--- src/rtl/mux.sv ---
// Registered 2:1 operand selector with a valid flag and a source-switch pulse.
// Downstream stages use y_valid and sw to tell freshly captured data from held data.
module mux #(
    parameter int               WIDTH   = 32,
    parameter logic [WIDTH-1:0] RST_VAL = '0
) (
    input  logic             clk,
    input  logic             rst,
    input  logic             sel,
    input  logic             en,
    output logic [WIDTH-1:0] y,
    input  logic [WIDTH-1:0] d0,
    input  logic [WIDTH-1:0] d1,
    output logic             y_valid,
    output logic             sel_q,
    output logic             sw
);

    logic [WIDTH-1:0] y_p1;
    logic             vld_p1;
    logic             sel_p1;
    logic             sw_p1;

    // Stage p1: capture register; hold keeps data and select, but sw lasts only one cycle
    always_ff @(posedge clk) begin
        if (rst) begin
            y_p1   <= RST_VAL;
            vld_p1 <= 1'b0;
            sel_p1 <= 1'b0;
            sw_p1  <= 1'b0;
        end else if (en) begin
            y_p1   <= sel ? d1 : d0;
            sel_p1 <= sel;
            vld_p1 <= 1'b1;
            sw_p1  <= vld_p1 && (sel != sel_p1);
        end else begin
            sw_p1  <= 1'b0;
        end
    end

    assign y       = y_p1;
    assign y_valid = vld_p1;
    assign sel_q   = sel_p1;
    assign sw      = sw_p1;

endmodule

--- config.mk ---
export PLATFORM = asap7
export DESIGN_NAME = mux
export DESIGN_NICKNAME = d
export VERILOG_FILES = /design/src/rtl/mux.sv
export SDC_FILE = /design/constraint.sdc
export NUM_CORES = 1
export LEC_CHECK = 0
export BUFFER_PORTS_ARGS = -buffer_cell BUFx2_ASAP7_75t_R
export CORE_MARGIN = 1.2
export CORE_UTILIZATION = 52
export CORNER = WC
export CTS_CLUSTER_SIZE = 8
export DETAILED_ROUTE_END_ITERATION = 12
export PLACE_DENSITY_LB_ADDON = 0.3
export SYNTH_ARGS = -nofsm -noshare
export SYNTH_HDL_FRONTEND = slang
export SYNTH_SLANG_ARGS = --single-unit
--- constraint.sdc ---
# times in ps, capacitances in fF
create_clock -name clk -period 380 [get_ports clk]
set_clock_uncertainty 15 [all_clocks]
set_input_delay 38 -clock clk [delete_from_list [all_inputs] [get_ports clk]]
set_output_delay 38 -clock clk [all_outputs]
set_load 2 [all_outputs]
==> results by group, run 1 <==
Yosys
  – Unique masters post-synth: 12
  – Mean instance size in the synthesized netlist: between 0.1 and 0.15 um^2
  – Sequential area share after synthesis: 37.10%
  – Area contributors post-synth: DFFHQNx1_ASAP7_75t_R (37%), AOI211x1_ASAP7_75t_R (20%), OA211x2_ASAP7_75t_R (14%)
  – Netlist area before placement: between 20 and 30 um^2
  – Post-synthesis instance total: 223
  – Synth warnings: 1
  – Flop and latch count out of synthesis: 35
  – Post-synthesis cell type with the largest combined area: DFFHQNx1_ASAP7_75t_R
  – Synth top area share: about 37%
  – Net count of the mapped netlist: between 200 and 300

Placed design
  – GP Congestion: ~0.54
  – Post-detailed-placement half-perimeter wirelength: between 400 and 500 um
  – # port buffers: between 100 and 150

Clock tree
  – Worst-case clock buffer depth: 2
  – Clock-pin slew on the worst setup and hold paths: about 45 ps
  – CTS-repair resized insts: 0
  – CTS sink count: 35
  – Clock tree from TritonCTS: done
  – Number of H-tree levels: 2
  – Setup Buffers After CTS: 0
  – Worst skew pair latency: between 70 and 80 ps
  – Clock buffers created by TritonCTS: 5
  – Hold buffer count at CTS: 33
  – Library cell used as clock root buffer: BUFx2_ASAP7_75t_R

Timing
  – Fin. max-slew vios: 0
  – Hold Fails Final Rpt: 0
  – Peak Freq: 3.532 GHz
  – Unrepaired setup endpoints after global routing: false
  – Total Neg Setup Slack: 0 ps
  – Final count of negative-setup-slack endpoints: 0
  – Post-route minimum period: approximately 280 ps
  – Transition time at the pin with the least slew margin: 120.8 ps
  – Tcrit/Tclk final: between 70% and 80%
  – Worst-case headroom to the max-slew limit: between 60 and 70%

Drt
  – Via count: 2394
  – 1st-pass router iterations: 4
  – DR vias/cell: around 5.8
  – DRC viols: 0
  – DR WL M4: approximately 80 um
  – Initial DRC count: 58
  – M3 wire length: a little over 300 um
  – Routed WL: ~700 um
  – DRT M2 WL: roughly 230 um
  – Number of nets with antenna violations after detailed routing: 0
  – Routed len/inst: 1.651 um

Global routing
  – First-pass GRT wire length: 1.031 mm
  – GRT Util Overall: 8.870%
  – Vias in the first global route: approximately 2300
  – Total gr overflow: 0
  – Largest net degree at the start of global routing: 35

Floorplanning
  – Number of placed I/O pins: ~100
  – Starting Density: between 50% and 60%
  – Width of the die: just under 10 um
  – Overall die height: around 9.7 um
  – DIE AREA: slightly above 90 um^2
  – Std-Cell Rows: 26
  – Placeable core region: 50.42 um^2

Worst setup path
  – Required time at the worst-slack endpoint: around 330 ps
  – Cell family contributing the most delay on the critical path: flip-flops
  – Crit Path Category: reg -> out
  – Crit-path cells: INVx1, BUFx2
  – Data arrival at the endpoint of the critical path: roughly 230 ps
  – Worst setup SP type: flop
  – Endpoint of the most critical register-to-register path: sw$_SDFF_PP0_
  – Buffers plus inverters on the worst setup path: 2
  – Critical Path End Type: output pin
  – Cell with the largest stage delay on the worst path: DFFHQNx1_ASAP7_75t_R
  – Reg2reg start: sel_q$_SDFFE_PP0P_
  – Slack of the worst reg-to-reg path: 152 ps
  – Worst reg-to-reg path cell count: 2
  – Largest fanout of any net on the critical path: 3
  – Max stage delay on crit path: between 100 and 150 ps

Power and ir drop
  – PD cells: ~4800 nW/um^2
  – P_leak: between 0.4 and 0.5 uW
  – Peak ir drop on the vdd network: 1.403 mV

Final layout
  – Net count of the finished layout: ~430
  – Final core area utilization: roughly 78%
  – Layout overhead on the synthesized area: 42.61%
  – Most common cell after layout, fill and taps aside: BUFx2_ASAP7_75t_R
  – Antenna diodes: 0
  – Share of layout cells above drive strength 1: 53.44%
  – Leading cell types in the layout, fill and taps excluded: BUFx2_ASAP7_75t_R (152), INVx1_ASAP7_75t_R (68), DFFHQNx1_ASAP7_75t_R (35)

Hold path
  – Classification of the worst-slack hold path: in -> reg
  – Launch instance of the worst min-delay path: d1[10]
  – Cell depth of the worst hold path: 4
  – Endpoint of the worst hold-timing path: y[10]$_SDFFE_PP0P_

Flow run
  – Max-capacitance violation count: 0

Status
  – Outcome: finished, final reports clean
[cell usage after synthesis]
cell type	number
AND4x1_ASAP7_75t_R	1
AOI211x1_ASAP7_75t_R	32
BUFx12f_ASAP7_75t_R	1
BUFx2_ASAP7_75t_R	16
BUFx6f_ASAP7_75t_R	1
DFFHQNx1_ASAP7_75t_R	35
INVx1_ASAP7_75t_R	68
INVx2_ASAP7_75t_R	1
NAND2x1_ASAP7_75t_R	33
OA211x2_ASAP7_75t_R	33
OA21x2_ASAP7_75t_R	1
XNOR2x2_ASAP7_75t_R	1
[worst max-delay path by stage]
stage | from | to | cells after the start
5_1_grt | sel_q$_SDFFE_PP0P_ | sel_q | 2
3_3_place_gp | sel | y[11]$_SDFFE_PP0P_ | 5
6_report | sel_q$_SDFFE_PP0P_ | sel_q | 2
4_1_cts | sel_q$_SDFFE_PP0P_ | sel_q | 2
3_5_place_dp | sel | y[17]$_SDFFE_PP0P_ | 5
2_1_floorplan | sel | y[18]$_SDFFE_PP0P_ | 4
[cell families after synthesis]
logic type / count (synthesis) / share of synthesized area, %
compound gates: 66 / 34.71
flops: 35 / 37.10
buf+inv: 87 / 16.75
xor+xnor: 1 / 0.5829
simple gates: 34 / 10.86
[flip-flops by register name, indices dropped and copies added (netlist names)]
signal,cells
sel_q,1
y_valid,1
y,32
sw,1
[final cells by class]
class,count,area (um^2)
fill,264,11.18
tap,52,1.516
inverter,69,3.033
sequential,35,10.21
multi-input combinational,101,12.70
timing repair buffer,152,11.34
clock buffer,6,0.4374
[metrics by stage]
stage	total power [uW]	cell area [um^2]	hold slack, ps	setup slack, ps	instances
floorplan	128.8	27.51	46.00	153.1	223
global placement	146.9	35.59	70.47	80.51	365
detailed placement	147.3	35.59	69.79	74.94	365
CTS	187.9	38.43	0.02459	92.81	404
global route	195.5	39.23	0.1532	84.03	415
finish	189.1	39.23	2.171	96.84	415
[worst register-to-register path, stage by stage (launching register included)]
cell,delay (ps)
DFFHQNx1_ASAP7_75t_R,101
XNOR2x2_ASAP7_75t_R,52
AND4x1_ASAP7_75t_R,44
[routing by layer]
layer	vias to the layer above	share of wire (%)	track usage [%]
M1	994	-	-
M7	-	0	0
M6	0	0	0
M2	1184	34	18.10
M4	57	12	4.609
M3	159	44	16.32
M5	0	9.3	4.609
[where the power goes]
group	internal, uW	switching, uW
Clock	12.6	25.7
Combinational	29.3	25.2
Sequential	91.8	4.19
(Power assumes the default switching activity.)
==> run 2: changes to the inputs <==
--- a/config.mk
+++ b/config.mk
@@ -7,7 +7,7 @@
 export LEC_CHECK = 0
 export BUFFER_PORTS_ARGS = -buffer_cell BUFx2_ASAP7_75t_R
 export CORE_MARGIN = 1.2
-export CORE_UTILIZATION = 52
+export CORE_UTILIZATION = 48
 export CORNER = WC
 export CTS_CLUSTER_SIZE = 8
 export DETAILED_ROUTE_END_ITERATION = 12
==> constraint.sdc (replaced) <==
# times in ps, capacitances in fF
create_clock -name clk -period 270 [get_ports clk]
set_clock_uncertainty 15 [all_clocks]
set_input_delay 27 -clock clk [delete_from_list [all_inputs] [get_ports clk]]
set_output_delay 27 -clock clk [all_outputs]
set_load 2 [all_outputs]
==> run 2 against run 1 <==
Net effect: critical endpoint is now y[2]; die area increased by 6.2%; non-clock buffer count increased by 52; total power up 56%; sequential power up 39%; flip-flop and latch count unchanged; utilization grew 2.3 points; highest routed layer unchanged; wire length rose by 6.3%.
==> results by group, run 2 (synthesis results as in run 1) <==
Power and ir drop
  – Sum of internal, switching and leakage power: 294.9 uW (+56%)
  – Peak ir drop on the vdd network: 1.961 mV (+40%)
  – P_leak: 0.4958 uW (+20%)
  – PD cells: 6727 nW/um^2 (+40%)

Floorplanning
  – Width of the die: 9.970 um (+3.1%)
  – Starting Density: 50.28% (-4.3 points)
  – DIE AREA: 99.40 um^2 (+6.2%)
  – Placeable core region: 54.72 um^2 (+8.5%)
  – Std-Cell Rows: 27 (+3.8%)
  – Overall die height: 9.970 um (+3.1%)
  – Number of placed I/O pins: 103 (unchanged)

Placed design
  – Pre-CTS setup slack: 24.59 ps (-50.35 ps)
  – GP Congestion: 0.5379 (-0.83%)
  – Post-detailed-placement half-perimeter wirelength: 491 um (+4.2%)
  – # port buffers: 102 (unchanged)

Timing
  – Tcrit/Tclk final: around 100%
  – Post-route minimum period: about 270 ps
  – Fin. max-slew vios: 0 (unchanged)
  – Hold Fails Final Rpt: 0 (unchanged)
  – Unrepaired setup endpoints after global routing: true
  – Worst-case headroom to the max-slew limit: 73.60% (+11 points)
  – Final count of negative-setup-slack endpoints: 0 (unchanged)
  – Peak Freq: 3.721 GHz
  – Final worst slack: 1.261 ps (-95.58 ps)
  – Transition time at the pin with the least slew margin: 84.48 ps (-36.29 ps)

Global routing
  – Total gr overflow: 0 (unchanged)
  – GRT Util Overall: 8.803% (-0.067 points)
  – Largest net degree at the start of global routing: 22 (-37%)
  – First-pass GRT wire length: 1.125 mm (+9.1%)
  – Vias in the first global route: 2631 (+13%)

Hold path
  – Endpoint of the worst hold-timing path: y[27]$_SDFFE_PP0P_
  – Cell depth of the worst hold path: 3 (-1)
  – Launch instance of the worst min-delay path: rst
  – Classification of the worst-slack hold path: in -> reg

Flow run
  – Max-capacitance violation count: 0 (unchanged)

Drt
  – Routed WL: 728 um (+6.3%)
  – Number of nets with antenna violations after detailed routing: 0 (unchanged)
  – Via count: 2622 (+9.5%)
  – Initial DRC count: 57 (-1.7%)
  – DRC viols: 0 (unchanged)
  – Routed len/inst: 1.546 um (-6.4%)
  – DR vias/cell: 5.567 (-3.5%)
  – 1st-pass router iterations: 4 (unchanged)

Final layout
  – Antenna diodes: 0 (unchanged)
  – Most common cell after layout, fill and taps aside: BUFx2_ASAP7_75t_R
  – Share of layout cells above drive strength 1: 59.71% (+6.3 points)
  – Net count of the finished layout: 484 (+12%)
  – Leading cell types in the layout, fill and taps excluded: BUFx2_ASAP7_75t_R (181), INVx1_ASAP7_75t_R (67), DFFHQNx1_ASAP7_75t_R (35)
  – Final core area utilization: 80.12% (+2.3 points)
  – Layout overhead on the synthesized area: 59.36%
  – Largest register FFs: 32 (unchanged)
  – Fillers: 255 (-3.4%)

Clock tree
  – Clock tree from TritonCTS: done
  – Clock buffers created by TritonCTS: 5 (unchanged)
  – Worst-case clock buffer depth: 2 (unchanged)
  – CTS sink count: 35 (unchanged)
  – Clock-pin slew on the worst setup and hold paths: 51 ps (+6 ps)
  – Number of H-tree levels: 2 (unchanged)
  – Library cell used as clock root buffer: BUFx2_ASAP7_75t_R
  – Worst skew pair latency: 77 ps (+2 ps)

Worst setup path
  – Endpoint of the most critical register-to-register path: sw$_SDFF_PP0_
  – Worst reg-to-reg path cell count: 3 (+1)
  – Crit Path Category: reg -> out
  – Slack of the worst reg-to-reg path: 23 ps (-129 ps)
  – Largest fanout of any net on the critical path: 2 (-1)
  – Worst setup SP type: flop
  – Reg2reg start: sel_q$_SDFFE_PP0P_
  – Required time at the worst-slack endpoint: 228 ps (-99 ps)
  – Crit-path cells: INVx1, BUFx3
  – Max stage delay on crit path: 96 ps (-5 ps)
  – Data arrival at the endpoint of the critical path: 227 ps (-3 ps)
  – Cell with the largest stage delay on the worst path: DFFHQNx1_ASAP7_75t_R
  – Critical Path End Type: output pin

Status
  – Outcome: finished, final reports clean
run 2: where the power goes:
| group | switching (uW) | leakage (uW) | internal [uW] | total [uW] |
|---|---|---|---|---|
| logic | 40.4 | 0.387 | 53.2 | 94.0 |
| registers | 4.63 | 0.0993 | 129 | 134 |
| clock network | 39.0 | 0.00943 | 28.0 | 67.0 |
run 2: metrics by stage:
stage	area, um^2	hold slack, ps	instances	TNS (ps)
after floorplan	27.51	35.00	223	0
after global placement	36.23	70.31	372	0
after detailed placement	36.23	71.11	372	0
after CTS	41.67	4.564	445	0
after global routing	43.84	7.041	471	-60.48
final	43.84	4.391	471	0
run 2: repair_timing:
item                                   CTS  global route
gates resized for setup                  2            19
setup buffers                            1            26
setup endpoints to repair                3            34
hold buffers                            64             0
endpoints found under the hold margin   32             0
run 2: how the worst max path moves through the flow:
| stage | startpoint | endpoint | cells past startpoint |
|---|---|---|---|
| 2_1_floorplan | sel_q$_SDFFE_PP0P_ | sw$_SDFF_PP0_ | 2 |
| 3_3_place_gp | sel | y[19]$_SDFFE_PP0P_ | 5 |
| 3_5_place_dp | sel | y[20]$_SDFFE_PP0P_ | 5 |
| 4_1_cts | y[5]$_SDFFE_PP0P_ | y[5] | 2 |
| 5_1_grt | y[4]$_SDFFE_PP0P_ | y[4] | 2 |
| 6_report | y[2]$_SDFFE_PP0P_ | y[2] | 2 |
run 2: routing by layer:
| metal | share of wire, % | vias to the layer above | routed length, um | track usage [%] |
|---|---|---|---|---|
| M7 | 0 | - | 0 | 0 |
| M6 | 0 | 0 | 0 | 0 |
| M5 | 7.6 | 0 | 55 | 4.412 |
| M4 | 11 | 59 | 77 | 4.289 |
| M3 | 48 | 163 | 351 | 17.50 |
| M2 | 34 | 1300 | 244 | 16.85 |
| M1 | - | 1100 | - | - |
run 2: worst max-delay path: cells and delay by family, from the launching register on:
kind	cells	cell delay, ps
flip-flops	1	96
buffers and inverters	2	52
run 2: cell type report:
cell class / instances / area [um^2] / share of cell area [%]
well taps: 54 / 1.575 / 3.592
multi-input cells: 101 / 12.70 / 28.97
repair buffers: 204 / 15.64 / 35.68
flip-flops and latches: 35 / 10.21 / 23.28
inverters: 69 / 3.047 / 6.950
clock buffers: 8 / 0.6707 / 1.530
